==> src/rtl/alu_seq_pkg.sv <==
// Shared constants for the ALU issue/writeback sequencer: opcodes, ALUOp codes,
// FSM states and instruction field positions.
package alu_seq_pkg;

  localparam logic [3:0] OP_AND  = 4'h0;
  localparam logic [3:0] OP_OR   = 4'h1;
  localparam logic [3:0] OP_ADD  = 4'h2;
  localparam logic [3:0] OP_SUB  = 4'h3;
  localparam logic [3:0] OP_SLT  = 4'h4;
  localparam logic [3:0] OP_SLL  = 4'h5;
  localparam logic [3:0] OP_SRA  = 4'h6;
  localparam logic [3:0] OP_SLTI = 4'h7;
  localparam logic [3:0] OP_ADDI = 4'h8;

  // Bit 3 of every ALUOp is BNegate.
  localparam logic [3:0] ALU_AND  = 4'b0000;
  localparam logic [3:0] ALU_OR   = 4'b0001;
  localparam logic [3:0] ALU_ADD  = 4'b0010;
  localparam logic [3:0] ALU_SUB  = 4'b1010;
  localparam logic [3:0] ALU_SLT  = 4'b1011;
  localparam logic [3:0] ALU_SLTI = 4'b0100;
  localparam logic [3:0] ALU_SLL  = 4'b0101;
  localparam logic [3:0] ALU_SRA  = 4'b0110;

  typedef enum logic [1:0] {
    ST_IDLE,
    ST_READ,
    ST_EXEC,
    ST_WB
  } state_t;

  localparam int OPC_MSB   = 15;
  localparam int OPC_LSB   = 12;
  localparam int RS_MSB    = 11;
  localparam int RS_LSB    = 10;
  localparam int RT_MSB    = 9;
  localparam int RT_LSB    = 8;
  localparam int RD_MSB    = 7;
  localparam int RD_LSB    = 6;
  localparam int SHAMT_MSB = 5;
  localparam int SHAMT_LSB = 2;
  localparam int FUNCT_MSB = 1;
  localparam int FUNCT_LSB = 0;
  localparam int IMM_MSB   = 7;
  localparam int IMM_LSB   = 0;

  function automatic logic is_rtype(input logic [3:0] opcode);
    return opcode <= OP_SRA;
  endfunction

endpackage

==> src/rtl/alu_seq_decode.sv <==
// Combinational instruction decoder: opcode/funct to ALU control and
// writeback steering.
module alu_seq_decode
  import alu_seq_pkg::*;
(
  input  logic [3:0] opcode,
  input  logic [1:0] funct,
  output logic [3:0] alu_op,
  output logic       use_imm,
  output logic       flags_en,
  output logic       dest_is_rt,
  output logic       legal
);

  always_comb begin
    alu_op     = ALU_AND;
    use_imm    = 1'b0;
    flags_en   = 1'b0;
    dest_is_rt = 1'b0;
    legal      = 1'b1;
    case (opcode)
      OP_AND:  begin alu_op = ALU_AND; flags_en = 1'b1; end
      OP_OR:   begin alu_op = ALU_OR;  flags_en = 1'b1; end
      OP_ADD:  begin alu_op = ALU_ADD; flags_en = 1'b1; end
      OP_SUB:  begin alu_op = ALU_SUB; flags_en = 1'b1; end
      OP_SLT:  begin alu_op = ALU_SLT; flags_en = 1'b1; end
      OP_SLL:  alu_op = ALU_SLL;
      OP_SRA:  alu_op = ALU_SRA;
      OP_SLTI: begin alu_op = ALU_SLTI; use_imm = 1'b1; dest_is_rt = 1'b1; end
      OP_ADDI: begin
        alu_op     = ALU_ADD;
        use_imm    = 1'b1;
        flags_en   = 1'b1;
        dest_is_rt = 1'b1;
      end
      default: legal = 1'b0;
    endcase
    // R-type words reserve the two low bits; anything but 00 is undefined.
    if (is_rtype(opcode) && funct != 2'b00) legal = 1'b0;
  end

endmodule

==> src/rtl/alu_sequencer.sv <==
// Multi-cycle issue/writeback controller for the 16-bit ALU datapath:
// IDLE -> READ -> EXEC -> WB, one instruction in flight at a time.
module alu_sequencer
  import alu_seq_pkg::*;
#(
  parameter int DATA_W = 16,
  parameter int RA_W   = 2
) (
  input  logic              clk,
  input  logic              srst,
  input  logic              instr_valid,
  output logic              instr_ready,
  input  logic [15:0]       instr,
  output logic [RA_W-1:0]   rf_ra1,
  output logic [RA_W-1:0]   rf_ra2,
  input  logic [DATA_W-1:0] rf_rd1,
  input  logic [DATA_W-1:0] rf_rd2,
  output logic [DATA_W-1:0] alu_a,
  output logic [DATA_W-1:0] alu_b,
  output logic [3:0]        alu_op,
  output logic [3:0]        alu_shamt,
  input  logic [DATA_W-1:0] alu_result,
  input  logic              alu_zero,
  input  logic              alu_overflow,
  input  logic              alu_carry,
  output logic              wb_valid,
  input  logic              wb_ready,
  output logic [RA_W-1:0]   wb_addr,
  output logic [DATA_W-1:0] wb_data,
  output logic [2:0]        flags,
  output logic              illegal
);

  state_t            state_reg, state_next;
  logic [15:0]       instr_reg;
  logic [DATA_W-1:0] op_a_reg, op_b_reg;
  logic [3:0]        alu_op_reg, shamt_reg;
  logic              flags_en_reg;
  logic [RA_W-1:0]   wb_addr_reg;
  logic [DATA_W-1:0] wb_data_reg;
  logic [2:0]        flags_reg;

  logic [3:0]        dec_alu_op;
  logic              dec_use_imm, dec_flags_en, dec_dest_is_rt, dec_legal;
  logic [7:0]        imm_field;
  logic [DATA_W-1:0] imm_ext;

  alu_seq_decode u_decode (
    .opcode     (instr_reg[OPC_MSB:OPC_LSB]),
    .funct      (instr_reg[FUNCT_MSB:FUNCT_LSB]),
    .alu_op     (dec_alu_op),
    .use_imm    (dec_use_imm),
    .flags_en   (dec_flags_en),
    .dest_is_rt (dec_dest_is_rt),
    .legal      (dec_legal)
  );

  assign imm_field = instr_reg[IMM_MSB:IMM_LSB];

  for (genvar gi = 0; gi < DATA_W; gi++) begin : g_sext
    if (gi < 8) begin : g_low
      assign imm_ext[gi] = imm_field[gi];
    end else begin : g_high
      assign imm_ext[gi] = imm_field[7];
    end
  end

  assign rf_ra1 = instr_reg[RS_MSB:RS_LSB];
  assign rf_ra2 = instr_reg[RT_MSB:RT_LSB];

  always_comb begin
    state_next  = state_reg;
    instr_ready = 1'b0;
    wb_valid    = 1'b0;
    illegal     = 1'b0;
    case (state_reg)
      ST_IDLE: begin
        instr_ready = 1'b1;
        if (instr_valid) state_next = ST_READ;
      end
      ST_READ: begin
        illegal    = !dec_legal;
        state_next = dec_legal ? ST_EXEC : ST_IDLE;
      end
      ST_EXEC: state_next = ST_WB;
      ST_WB: begin
        wb_valid = 1'b1;
        if (wb_ready) state_next = ST_IDLE;
      end
      default: state_next = ST_IDLE;
    endcase
  end

  always_ff @(posedge clk) begin
    if (srst) begin
      state_reg    <= ST_IDLE;
      instr_reg    <= '0;
      op_a_reg     <= '0;
      op_b_reg     <= '0;
      alu_op_reg   <= '0;
      shamt_reg    <= '0;
      flags_en_reg <= 1'b0;
      wb_addr_reg  <= '0;
      wb_data_reg  <= '0;
      flags_reg    <= '0;
    end else begin
      state_reg <= state_next;
      if (state_reg == ST_IDLE && instr_valid) instr_reg <= instr;
      if (state_reg == ST_READ && dec_legal) begin
        op_a_reg     <= rf_rd1;
        op_b_reg     <= dec_use_imm ? imm_ext : rf_rd2;
        alu_op_reg   <= dec_alu_op;
        // I-type words carry immediate bits where R-type keeps shamt.
        shamt_reg    <= dec_use_imm ? 4'd0 : instr_reg[SHAMT_MSB:SHAMT_LSB];
        flags_en_reg <= dec_flags_en;
        wb_addr_reg  <= dec_dest_is_rt ? instr_reg[RT_MSB:RT_LSB]
                                       : instr_reg[RD_MSB:RD_LSB];
      end
      if (state_reg == ST_EXEC) begin
        wb_data_reg <= alu_result;
        if (flags_en_reg) flags_reg <= {alu_zero, alu_overflow, alu_carry};
      end
    end
  end

  assign alu_a     = op_a_reg;
  assign alu_b     = op_b_reg;
  assign alu_op    = alu_op_reg;
  assign alu_shamt = shamt_reg;
  assign wb_addr   = wb_addr_reg;
  assign wb_data   = wb_data_reg;
  assign flags     = flags_reg;

endmodule

==> config.mk <==
export PLATFORM = ihp-sg13g2
export DESIGN_NAME = alu_sequencer
export DESIGN_NICKNAME = d
export VERILOG_FILES = /design/src/rtl/alu_seq_pkg.sv /design/src/rtl/alu_seq_decode.sv /design/src/rtl/alu_sequencer.sv
export SDC_FILE = /design/constraint.sdc
export NUM_CORES = 1
export LEC_CHECK = 0
export ABC_AREA = 1
export BUFFER_PORTS_ARGS = -buffer_cell sg13g2_buf_2
export CAP_MARGIN = 0
export CORE_AREA = 18 18 134 137
export DETAILED_ROUTE_END_ITERATION = 10
export DIE_AREA = 0 0 152 155
export GPL_ROUTABILITY_DRIVEN = 0
export PLACE_DENSITY = 0.86
export SLEW_MARGIN = 20
export SYNTH_ARGS = -nofsm -noshare
export SYNTH_HDL_FRONTEND = slang
export SYNTH_HIERARCHICAL = 1
export SYNTH_SLANG_ARGS = --single-unit
export TNS_END_PERCENT = 50
==> constraint.sdc <==
create_clock -name clk -period 3.7 [get_ports clk]
set_clock_uncertainty 0.05 [all_clocks]
set_input_delay 0.74 -clock clk [delete_from_list [all_inputs] [get_ports clk]]
set_output_delay 0.74 -clock clk [all_outputs]
set_load 0.1 [all_outputs]
==> results, run 1 <==
- The run finished, with violations left.
- The final reports fail on max-fanout violations.
- The endpoint arrival time on the critical path is 1300 ps.
- The minimum clock period after layout is 2090 ps.
- The hold buffer count at cts is 0.
- For this run, the top clock speed supported by timing is 0.479 GHz.
- The count of nets left with antenna violations once routing finished came out at 0.
- The area of the die is 23600 sq um.
- The height of the die is 155 um.
- The number of hold-slack violations in the final timing report is 0.
- The number of setup violations in the final report is 0.
- The initial utilization of the core area, before any placement, comes to 0.545.
- The cell sitting at the root of the clock tree is a buf_4.
- After global routing the overflow that remains totals 0.
- Once layout is done, the placed cells without fillers occupy 9530 sq um.
- Max-cap violations in this run came to 0.
- The synthesized design spends more area on one cell type than any other, namely dfrbpq_1.
- The area after detailed placement is 9140 sq um.
- The first global-routing pass estimated 22.6 mm of wire.
- The setup path with the least slack is of type reg2out.
- The prevailing post-synth register cell is dfrbpq_1.
- After clock tree synthesis, the repair step resized 0 gates.
- The worst hold path begins at wb_data[5]$_SDFFE_PP0P_.
- The clock edge transition at the registers on the reported setup and hold paths is 40 ps.
- The actual slew at the worst max-slew pin is 248 ps.
- STA classifies the critical path endpoint as an output pin.
- Measured along the x axis, the die boundary spans 152 um.
- Setup repair after global routing left no endpoint under its margin.
- Across every metal layer, demand over resource in global routing totals 0.0840.
- The worst-case setup slack after placement is 1730 ps.
- In this run the number of H-tree levels came out at 4.
- The worst register-to-register path begins at instr_reg[12]$_SDFFE_PP0P_.
- The clock tree buffer depth is 2.
- The number of cells on the worst reg-to-reg path is 12.
- The number of placed instances, taps included, is 723.
- 139 I/O pins were placed.
- Clock tree synthesis inserted a total of 17 buffers.
- The post-CTS setup repair buffer count is 0.
- For this design the ratio of total power to cell area is 250 nW/um^2.
- The yosys synthesis warning count is 4.
- In this run the cell area of the synthesized design comes to 7390 sq um.
- The count of buffering cells on the critical path with inverters included is 2.
- By count the netlist is led by 125 x nor2_1, 80 x dfrbpq_1, 79 x nand2_1.
- The category of the worst setup path launch point is a register.
- The count of input and output buffers is 138.
- For hold timing, the worst endpoint is wb_data[5]$_SDFFE_PP0P_.
- The sequential element share of the synthesized area is 0.530.
- Detailed routing inserted a total of 3599 vias.
- The worst path required time is 2910 ps.
- The instance count along the most critical hold path is 2.
- The count of standard-cell rows is 31.
- The region available for standard cell placement spans 13600 sq um.
- The count of pins over their slew limit is 0.
- At the later pin of the worst-skew pair, clock insertion delay measures 330 ps.
- The number of synthesized register bits is 80.
- The post-synthesis cell type count is 23.
- The net count of the finished layout is 813.
- Among all cell types in the netlist, the one instantiated most often is nor2_1.
- In this run the worst path has a maximum fanout of 6.
- TritonCTS built the clock tree.
- The delay contributed by the slowest stage of the critical path is 240 ps.
- The wire length after detailed routing is 14.7 mm.
- The count of fill cells added during filler insertion is 680.
- From synthesis to final layout, the design area changed by 29.0%.
- The leakage power figure is 307 nW.
- Before antenna repair, the detailed router went through 5 iterations.
- The routed length per instance is 19.9 um.
- The maximum vdd ir drop is 8.33 mV.
- The number of antenna violations at the first check in global routing is 0.
- After legalization and detailed placement, the total HPWL measured 11.9 mm.
- The setup slack on the worst flop-to-flop path is 1690 ps.
- Traced cell by cell, the critical path runs through inv_1 -> a21oi_1 -> nor2_1 -> nor3_1 -> buf_2.
- The power after layout is 2.38 mW.
- In the final layout, the share of cells above drive strength 1 is 0.234.
- The flow inserted 0 tap cells.
- The number of antenna diodes in the final layout is 0.
- After the first detailed-routing iteration, the DRC count stood at 124.
- Sorting the synthesized cells by area gives the leading types as dfrbpq_1 53%, nor2_1 12%, nand2_1 7.8%.
- The number of max-fanout violations in the final report was 1.
- The number of design rule violations left after detail routing is 0.
- The final critical-path setup slack is 1610 ps.
- Synthesis handed over a netlist of 501 instances.
- The top cell type's share of synthesized area is 0.530.
- The endpoint identified for the worst register-to-register timing path is alu_a[1]$_SDFFE_PP0P_.
- The number of global-route vias before repair was 3658.
- A synthesized cell averages 14.7 sq um.
- Entering global routing, the biggest net connects 17 pins.
- Of the available clock period, the critical path in the final layout requires 0.564.
- The number of non-filler instances in the completed layout is 740.
- The vias per cell is 4.86.
- The slowest library cell on the worst path is buf_2.
- The class of the most critical hold timing path is reg2reg.
- The setup TNS after final layout is 0 ps.
- The number of sinks on the clock net is 80.
- Headroom to the max-slew limit came out at 0.901.
- In this design, the largest share of critical-path delay is due to buffers and inverters.
placed cells by master, fill, tap and decap left out, drive strengths merged:
cell,Yosys,final
nand2b,47,47
a21oi,23,23
nand3,4,4
nand2,84,84
nor2b,3,3
inv,43,43
tiehi,1,80
a21o,1,1
buf,34,194
o21ai,35,35
nor2,127,127
nand3b,16,16
nor3,3,3
dfrbpq,80,80
layout make-up:
cell class | count | area, sq um | share of cell area
Sequential cell | 80 | 3920 | 0.411
Multi-Input combinational cell | 343 | 2860 | 0.301
Timing Repair Buffer | 177 | 1530 | 0.161
Tie cell | 80 | 581 | 0.0609
Clock buffer | 17 | 392 | 0.0411
Inverter | 43 | 238 | 0.0249
layer usage:
metal   up-vias  wire, um  track usage
Metal2     1540      8650        0.236
Metal3       65      5720        0.116
Metal1     1994         -            -
Metal5        -         0            0
Metal4        0       344            0
cells by family (layout without fill, tap and decap cells):
group,Yosys count,in the layout,synth area share
and+or+nand+nor,284,284,0.315
AOI/OAI and AO/OA,59,59,0.0729
DFF,80,80,0.530
buffers and inverters,77,237,0.0808
other,1,80,0.000982
through the flow:
step | util | hold slack, ps
floorplan | - | 234
global placement | 0.674 | 225
detailed placement | 0.674 | 228
CTS | 0.703 | 238
global route | 0.703 | 249
finish | 0.703 | 237
worst reg2reg max path: stages (launching register included):
cell and delay (ps):
dfrbpq_1 210, nor2_1 110, a21oi_1 130, nor2_1 200
nand3_1 200, buf_1 170, buf_1 170, buf_1 170
buf_1 150, buf_1 160, nand2b_1 70, nand2_1 50
nor2_1 60
report_power, final:
group          internal (mW)  switching (mW)
sequential              1.28          0.0317
clock                  0.325           0.216
combinational          0.137           0.392
total                   1.74           0.640
worst max-delay path by stage:
stage | slack, ps | to | cells after the start | startpoint
6_report | 1610 | illegal | 5 | instr_reg[15]$_SDFFE_PP0P_
5_1_grt | 1480 | illegal | 5 | instr_reg[15]$_SDFFE_PP0P_
3_5_place_dp | 1730 | alu_a[15]$_SDFFE_PP0P_ | 12 | instr_reg[12]$_SDFFE_PP0P_
3_3_place_gp | 1780 | alu_a[1]$_SDFFE_PP0P_ | 13 | instr_reg[13]$_SDFFE_PP0P_
2_1_floorplan | 1510 | illegal | 4 | instr_reg[15]$_SDFFE_PP0P_
4_1_cts | 1590 | illegal | 5 | instr_reg[15]$_SDFFE_PP0P_
Note: power is estimated with default switching activity, not from simulation.
==> inputs of run 2 (changes only) <==
--- a/config.mk
+++ b/config.mk
@@ -8,11 +8,11 @@
 export ABC_AREA = 1
 export BUFFER_PORTS_ARGS = -buffer_cell sg13g2_buf_2
 export CAP_MARGIN = 0
-export CORE_AREA = 18 18 134 137
+export CORE_AREA = 18 18 139 142
 export DETAILED_ROUTE_END_ITERATION = 10
-export DIE_AREA = 0 0 152 155
+export DIE_AREA = 0 0 157 160
 export GPL_ROUTABILITY_DRIVEN = 0
-export PLACE_DENSITY = 0.86
+export PLACE_DENSITY = 0.8
 export SLEW_MARGIN = 20
 export SYNTH_ARGS = -nofsm -noshare
 export SYNTH_HDL_FRONTEND = slang
==> constraint.sdc (replaced) <==
create_clock -name clk -period 2 [get_ports clk]
set_clock_uncertainty 0.05 [all_clocks]
set_input_delay 0.4 -clock clk [delete_from_list [all_inputs] [get_ports clk]]
set_output_delay 0.4 -clock clk [all_outputs]
set_load 0.1 [all_outputs]
==> run 2 against run 1 <==
The run still ends with max-fanout violations unresolved. Sequential share of layout area decreased by 0.14 points. Via count increased by 1.2%. Utilization decreased by 4.7 points. Critical endpoint unchanged.
==> results, run 2 (synthesis gave the netlist of run 1 again) <==
- Run status: finished, violations left (unchanged).
- Violated checks: max-fanout violations (unchanged).
- The global-route wire length before repair was 24.0 mm (was 22.6 mm).
- The CTS root buffer is buf_4 (unchanged).
- The maximum number of pins on one net before global-route repair is 17 (unchanged).
- The antenna diode instance count is 0 (unchanged).
- The first-pass iteration count of the detailed router is 4 (was 5).
- The hold buffer count at cts is 0 (unchanged).
- The number of non-filler instances in the completed layout came to 744 (was 740).
- The number of design rule violations left after detail routing is 0 (unchanged).
- The count of standard-cell rows came to 32 (was 31).
- The setup TNS after final layout is 0 ps (unchanged).
- The post-CTS setup repair buffer count is 0 (unchanged).
- The detailed-route via count is 3643 (was 3599).
- The category of the most critical setup path is reg2out (unchanged).
- The maximum fanout along the worst path is 6 (unchanged).
- The count of buffering cells on the critical path with inverters included is 2 (unchanged).
- The instance count along the most critical hold path is 2 (unchanged).
- The most common library cell in the layout ignoring fill and taps is buf_2 (unchanged).
- The kind of capture point of the worst setup path was an output pin (unchanged).
- The area overhead of the layout relative to synthesis came to 29.4% (was 29.0%).
- The length of routed Metal4 wiring is 466 um (was 344 um).
- The number of global-route vias before repair is 3667 (was 3658).
- The number of instances in the placed design came to 727 (was 723).
- The worst path required time is 1550 ps (was 2910 ps).
- The count of pins over their slew limit came to 0 (unchanged).
- The number of cells on the worst reg-to-reg path is 11 (was 12).
- The horizontal extent of the die was 157 um (was 152 um).
- The number of max-fanout violations in the final report is 1 (unchanged).
- The multi-input combinational cell area was 2860 sq um (unchanged).
- The count of fill cells added during filler insertion came to 760 (was 680).
- The sequential standard cell area is 3920 sq um (unchanged).
- The clock edge transition at the registers on the reported setup and hold paths was 30 ps (was 40 ps).
- The slowest library cell on the worst path is buf_2 (unchanged).
- The area of the die was 25100 sq um (was 23600 sq um).
- The class of the most critical hold timing path is in2reg (was reg2reg).
- The power after layout was 4.42 mW (was 2.38 mW).
- The number of hold-slack violations in the final timing report is 0 (unchanged).
- The period utilization is 0.891.
- The maximum vdd ir drop is 6.08 mV (was 8.33 mV).
- The routed length per instance was 20.8 um (was 19.9 um).
- The final cell area excluding filler cells is 9560 sq um (was 9530 sq um).
- The actual slew at the worst max-slew pin was 290 ps (was 248 ps).
- The clock tree buffer depth is 2 (unchanged).
- The number of sinks on the clock net was 80 (unchanged).
- The wire length after detailed routing is 15.5 mm (was 14.7 mm).
- The startpoint of the lowest-slack register-to-register path is instr_reg[12]$_SDFFE_PP0P_ (unchanged).
- The leakage power figure is 365 nW (was 307 nW).
- Cells traversed along the worst timing path: inv_1 -> a21oi_1 -> nor2_1 -> nor3_1 -> buf_2 (unchanged).
- The max-cap violation count is 0 (unchanged).
- The switching portion of total power is 0.269 (was 0.268).
- The total net switching power was 1.19 mW (was 640 uW).
- The relative max-transition margin was 0.884 (was 0.901).
- The number of placed I/O pins is 139 (unchanged).
- The remaining antenna violation count is 0 (unchanged).
- The height of the die is 160 um (was 155 um).
- The minimum clock period after layout is 1780 ps.
- The global router's overall resource usage is 0.0844 (was 0.0840).
- The number of setup violations in the final report was 0 (unchanged).
- The number of gates resized after cts came to 0 (unchanged).
- The endpoint arrival time on the critical path was 1330 ps (was 1300 ps).
- The clock group share of total power is 0.225 (was 0.227).
- The share of total power in sequential cells was 0.550 (was 0.551).
- The initial core utilization is 0.507 (was 0.545).
- The start point of the critical path is instr_reg[15]$_SDFFE_PP0P_ (unchanged).
- The net count of the finished layout was 817 (was 813).
- The terminating pin of the worst hold path is state_reg[0]$_SDFFE_PP0P_ (was wb_data[5]$_SDFFE_PP0P_).
- The vias per cell is 4.90 (was 4.86).
- The Metal3 routed wirelength is 5.86 mm (was 5.72 mm).
- The iteration-0 DRC count of the detailed router is 180 (was 124).
- The count of input and output buffers is 138 (unchanged).
- The setup slack on the worst flop-to-flop path is 400 ps (was 1690 ps).
- The delay contributed by the slowest stage of the critical path is 260 ps (was 240 ps).
- The capture instance of the worst register-to-register path is alu_b[5]$_SDFFE_PP0P_ (was alu_a[1]$_SDFFE_PP0P_).
- Unrepaired setup endpoints after global routing: no (unchanged).
- The wire length on Metal2 came to 9.12 mm (was 8.65 mm).
- The part of the power in combinational logic is 0.224 (was 0.222).
- The power density normalized to cell area is 462 nW/um^2 (was 250 nW/um^2).
- The number of buffers created by CTS is 17 (unchanged).
- The source-to-sink clock delay at the later pin of the worst-skew pair was 330 ps (about the same).
- The category of the worst setup path launch point is a register (unchanged).
- The hold path startpoint is srst (was wb_data[5]$_SDFFE_PP0P_).
- The core outline area came to 14600 sq um (was 13600 sq um).
- The number of antenna violations at the first check in global routing is 0 (unchanged).
- The internal power consumption is 3.23 mW (was 1.74 mW).
- The fraction of layout instances using a drive strength above 1 was 0.235 (was 0.234).
- Most frequent cells in the layout: 140 x buf_2, 125 x nor2_1, 80 x dfrbpq_1, 80 x tiehi, 79 x nand2_1 (was 138 x buf_2, 125 x nor2_1, 80 x dfrbpq_1, 80 x tiehi, 79 x nand2_1).
- Based on the critical path, the design can be clocked at up to 0.561 GHz.
- The remaining global-route overflow is 0 (unchanged).
- The CTS H-tree depth is 4 (unchanged).
- The well tap count came to 0 (unchanged).
- The detailed placement HPWL is 12.7 mm (was 11.9 mm).
- The cell family with the largest share of critical-path delay is buffers and inverters (unchanged).
- The area after detailed placement is 9170 sq um (was 9140 sq um).
- The CTS tree is done (unchanged).
- The fraction of the core area covered by cells at the end of the flow is 0.656 (was 0.703).
==> run 2: changes by cell type in the layout (fill, tap and decap cells not counted), sizes merged <==
cell / previous run / this run
buf: 194 / 198
==> run 2: cell type report <==
cell class | count | share of cell area
inverters | 43 | 0.0249
flip-flops and latches | 80 | 0.410
clock buffers | 17 | 0.0410
repair buffers | 181 | 0.164
multi-input cells | 343 | 0.300
tie cells | 80 | 0.0607
==> run 2: power by group through the flow <==
| stage | clock network, mW | logic, mW | registers [mW] |
|---|---|---|---|
| floorplan | 0 | 0.387 | 2.83 |
| global placement | 0 | 0.969 | 2.45 |
| detailed placement | 0 | 0.988 | 2.45 |
| CTS | 1.02 | 0.993 | 2.43 |
| global route | 1.09 | 1.06 | 2.44 |
| finish | 0.996 | 0.991 | 2.43 |
==> run 2: how the worst max path moves through the flow <==
stage	slack, ps	cells after the start	end
global placement	560	11	alu_b[8]$_SDFFE_PP0P_
global route	80	5	illegal
CTS	210	5	illegal
finish	220	5	illegal
floorplan	150	4	illegal
detailed placement	410	10	alu_b[5]$_SDFFE_PP0P_
==> run 2: through the flow <==
stage	hold slack (ps)	setup WS [ps]
2_1_floorplan	234	147
3_3_place_gp	224	564
3_5_place_dp	227	413
4_1_cts	150	210
5_1_grt	130	83.4
6_report	166	217
==> run 2: layer usage <==
metal   vias to the layer above  global-route usage  share of wire
Metal5                        -                   0        0.00039
Metal4                        2             0.00177          0.030
Metal3                       75               0.117           0.38
Metal2                     1557               0.230           0.59
Metal1                     2009                   -              -
==> inputs of run 3 (changes only) <==
--- a/config.mk
+++ b/config.mk
@@ -5,14 +5,14 @@
 export SDC_FILE = /design/constraint.sdc
 export NUM_CORES = 1
 export LEC_CHECK = 0
-export ABC_AREA = 1
 export BUFFER_PORTS_ARGS = -buffer_cell sg13g2_buf_2
 export CAP_MARGIN = 0
-export CORE_AREA = 18 18 139 142
+export CORE_AREA = 18 18 138 141
+export CTS_CLUSTER_SIZE = 7
 export DETAILED_ROUTE_END_ITERATION = 10
-export DIE_AREA = 0 0 157 160
+export DIE_AREA = 0 0 156 159
 export GPL_ROUTABILITY_DRIVEN = 0
-export PLACE_DENSITY = 0.8
+export PLACE_DENSITY = 0.81
 export SLEW_MARGIN = 20
 export SYNTH_ARGS = -nofsm -noshare
 export SYNTH_HDL_FRONTEND = slang
==> run 3 against run 2 <==
The run still ends with max-fanout violations unresolved. Synthesized cell count is 24% lower. Routed wire length down 7.9%. Design area decreased by 2.4%. Worst setup slack gained 100 ps. Combinational power is 22% lower. Highest routed layer is now Metal4.
==> results, run 3 <==
- Top cells by area in the synthesized netlist: dfrbpq_1 54%, mux2_1 14%, nor2b_1 9.7% (was dfrbpq_1 53%, nor2_1 12%, nand2_1 7.8%).
- The CTS root buffer is buf_4 (unchanged).
- The global-route wire length before repair came to 22.1 mm (was 24.0 mm).
- The initial core utilization is 0.505 (was 0.507).
- The maximum clock frequency is 0.596 GHz (was 0.561 GHz).
- The final worst hold slack came to 189 ps (was 166 ps).
- The fraction of layout instances using a drive strength above 1 is 0.279 (was 0.235).
- The clock tree buffer depth came to 2 (unchanged).
- The number of antenna violations at the first check in global routing is 0 (unchanged).
- The number of sinks on the clock net came to 80 (unchanged).
- The count of standard-cell rows is 32 (unchanged).
- The number of max-fanout violations in the final report came to 1 (unchanged).
- The delay contributed by the slowest stage of the critical path is 280 ps (was 260 ps).
- The number of gates resized after cts is 0 (unchanged).
- The count of fill cells added during filler insertion was 730 (was 760).
- The number of non-filler instances in the completed layout came to 619 (was 744).
- The power density normalized to cell area is 443 nW/um^2 (was 462 nW/um^2).
- The most common library cell in the layout ignoring fill and taps was buf_2 (unchanged).
- The library cell occupying the most area in the post-synthesis netlist is dfrbpq_1 (unchanged).
- The number of setup violations in the final report is 0 (unchanged).
- The clock edge transition at the registers on the reported setup and hold paths came to 40 ps (was 30 ps).
- The top cell type's share of synthesized area is 0.537 (was 0.530).
- The detailed-route via count came to 3086 (was 3643).
- The setup slack on the worst flop-to-flop path is 390 ps (was 400 ps).
- The maximum vdd ir drop came to 6.28 mV (was 6.08 mV).
- The first-pass iteration count of the detailed router is 4 (unchanged).
- Most frequent cells in the layout: 140 x buf_2, 80 x dfrbpq_1, 80 x tiehi (was 140 x buf_2, 125 x nor2_1, 80 x dfrbpq_1, 80 x tiehi, 79 x nand2_1).
- The setup TNS after final layout is 0 ps (unchanged).
- The number of instances in the synthesized netlist is 381 (was 501).
- The number of placed I/O pins is 139 (unchanged).
- The number of buffers created by CTS was 17 (unchanged).
- The well tap count is 0 (unchanged).
- The count of input and output buffers is 138 (unchanged).
- The path length in cells of the critical path is 5 (unchanged).
- The height of the die came to 159 um (was 160 um).
- The slowest library cell on the worst path is dfrbpq_1 (was buf_2).
- The iteration-0 DRC count of the detailed router is 176 (was 180).
- The remaining antenna violation count is 0 (unchanged).
- The routed length per instance is 23.0 um (was 20.8 um).
- The maximum number of pins on one net before global-route repair is 17 (unchanged).
- The sequential element share of the synthesized area is 0.537 (was 0.530).
- The number of global-route vias before repair came to 3359 (was 3667).
- The class of the most critical hold timing path is in2reg (unchanged).
- The post-synthesis cell type count is 24 (was 23).
- The detailed placement HPWL was 11.7 mm (was 12.7 mm).
- The prevailing post-synth register cell is dfrbpq_1 (unchanged).
- The relative max-transition margin came to 0.891 (was 0.884).
- The number of synthesized register bits was 80 (unchanged).
- The cell area after synthesis was 7300 sq um (was 7390 sq um).
- The number of hold-slack violations in the final timing report came to 0 (unchanged).
- The leakage power figure came to 374 nW (was 365 nW).
- The hold buffer count at cts is 0 (unchanged).
- The CTS tree is done (unchanged).
- The yosys synthesis warning count is 4 (unchanged).
- Cells traversed along the worst timing path: nor2b_2 -> nand3_1 -> nand3_1 -> nor3_1 -> buf_2 (was inv_1 -> a21oi_1 -> nor2_1 -> nor3_1 -> buf_2).
- The post-CTS setup repair buffer count came to 0 (unchanged).
- The cell family with the largest share of critical-path delay is simple AND/OR/NAND/NOR gates (was buffers and inverters).
- The max-cap violation count is 0 (unchanged).
- Run status: finished, violations left (unchanged).
- Violated checks: max-fanout violations (unchanged).
- The maximum fanout along the worst path was 8 (was 6).
- The area of the die is 24800 sq um (was 25100 sq um).
- The category of the worst setup path launch point is a register (unchanged).
- The sequential standard cell area is 3920 sq um (unchanged).
- The wire length after detailed routing came to 14.2 mm (was 15.5 mm).
- The remaining global-route overflow came to 0 (unchanged).
- The kind of capture point of the worst setup path is an output pin (unchanged).
- The vias per cell is 4.99 (was 4.90).
- The core outline area is 14500 sq um (was 14600 sq um).
- The count of buffering cells on the critical path with inverters included came to 1 (was 2).
- The global router's overall resource usage is 0.0789 (was 0.0844).
- The mean instance size in the synthesized netlist is 19.2 sq um (was 14.7 sq um).
- The actual slew at the worst max-slew pin was 274 ps (was 290 ps).
- The most frequently used cell type in the post-synthesis netlist is dfrbpq_1 (was nor2_1).
- The worst path required time is 1550 ps (about the same).
- Cell types with the highest counts after synthesis: 80 x dfrbpq_1, 78 x nor2b_1, 55 x mux2_1 (was 125 x nor2_1, 80 x dfrbpq_1, 79 x nand2_1).
- The number of instances in the placed design is 602 (was 727).
- The number of cells on the worst reg-to-reg path is 9 (was 11).
- The instance count along the most critical hold path came to 3 (was 2).
- The count of pins over their slew limit came to 0 (unchanged).
- The period utilization is 0.839 (was 0.891).
- The CTS H-tree depth is 4 (unchanged).
- The horizontal extent of the die is 156 um (was 157 um).
- The minimum clock period after layout is 1680 ps (was 1780 ps).
- The endpoint arrival time on the critical path is 1230 ps (was 1330 ps).
- Unrepaired setup endpoints after global routing: no (unchanged).
- The source-to-sink clock delay at the later pin of the worst-skew pair was 330 ps (about the same).
- The net count of the finished layout came to 692 (was 817).
- The number of design rule violations left after detail routing came to 0 (unchanged).
- The cell that appears most often on the critical path is nand3_1.
- The multi-input combinational cell area is 2910 sq um (was 2860 sq um).
- The category of the most critical setup path is reg2out (unchanged).
- The antenna diode instance count is 0 (unchanged).
- The area overhead of the layout relative to synthesis is 27.9% (was 29.4%).
-- run 3: cell types whose count changed after synthesis, moves of 7 or more --
cell      before  now
nor2_1       125   23
nor2b_1        2   78
mux2_1         0   55
inv_1         41    2
nand2_1       79   41
o21ai_1       35    1
nand2b_1      40    7
nand3b_1      16    3
nor3_2         1   13
buf_2         10    2
nand2b_2       7    0
-- run 3: cell families (layout without fill, tap and decap cells) --
kind of cell,count (synthesis),count (layout),share of synthesized area
AND/OR/NAND/NOR,183,183,0.227
flip-flops,80,80,0.537
multiplexers,55,55,0.137
buffers and inverters,34,193,0.0627
AO/OA/AOI/OAI,28,28,0.0351
other,1,80,0.000995
-- run 3: through the flow --
step | instance area (sq um) | worst slack, ps | util | total power [mW]
2_1_floorplan | 7870 | 150 | - | 3.02
3_3_place_gp | 8940 | 508 | 0.618 | 3.14
3_5_place_dp | 8940 | 418 | 0.618 | 3.16
4_1_cts | 9330 | 303 | 0.646 | 4.17
5_1_grt | 9330 | 210 | 0.646 | 4.29
6_report | 9330 | 322 | 0.646 | 4.14
-- run 3: area by class of cell --
class                   instances  share of cell area
repair buffers                174               0.163
inverters                       2             0.00117
flip-flops and latches         80               0.420
multi-input cells             266               0.312
clock buffers                  17              0.0420
tie cells                      80              0.0622
-- run 3: path summary, 6_finish.rpt --
check | from | endpoint
setup / recovery | instr_reg[15]$_SDFFE_PP0P_ | illegal
hold / removal | alu_result[13] | wb_data[13]$_SDFFE_PP0P_
setup reg to reg | instr_reg[14]$_SDFFE_PP0P_ | alu_b[14]$_SDFFE_PP0P_
hold reg to reg | wb_data[6]$_SDFFE_PP0P_ | wb_data[6]$_SDFFE_PP0P_
-- run 3: power breakdown --
| part | switching [mW] | total [mW] | internal, mW |
|---|---|---|---|
| sequential | 0.0480 | 2.36 | 2.31 |
| clock | 0.401 | 1.00 | 0.602 |
| combinational | 0.506 | 0.775 | 0.269 |
| total | 0.955 | 4.14 | 3.18 |
-- run 3: layer usage --
| metal | track usage | wire length, um | vias to the layer above |
|---|---|---|---|
| Metal1 | - | - | 1705 |
| Metal2 | 0.195 | 7550 | 1355 |
| Metal3 | 0.127 | 6580 | 26 |
| Metal4 | 0 | 100 | 0 |
| Metal5 | 0 | 0 | - |
-- run 3: worst register-to-register path, stage delays in order, from the launching register on --
cell and delay, ps:
dfrbpq_1 240, nor2b_2 160, nand3_1 130, nand3_1 90, nand3b_1 130, buf_1 180, buf_1 170, buf_1 150
nor2b_1 110, nor3_2 90
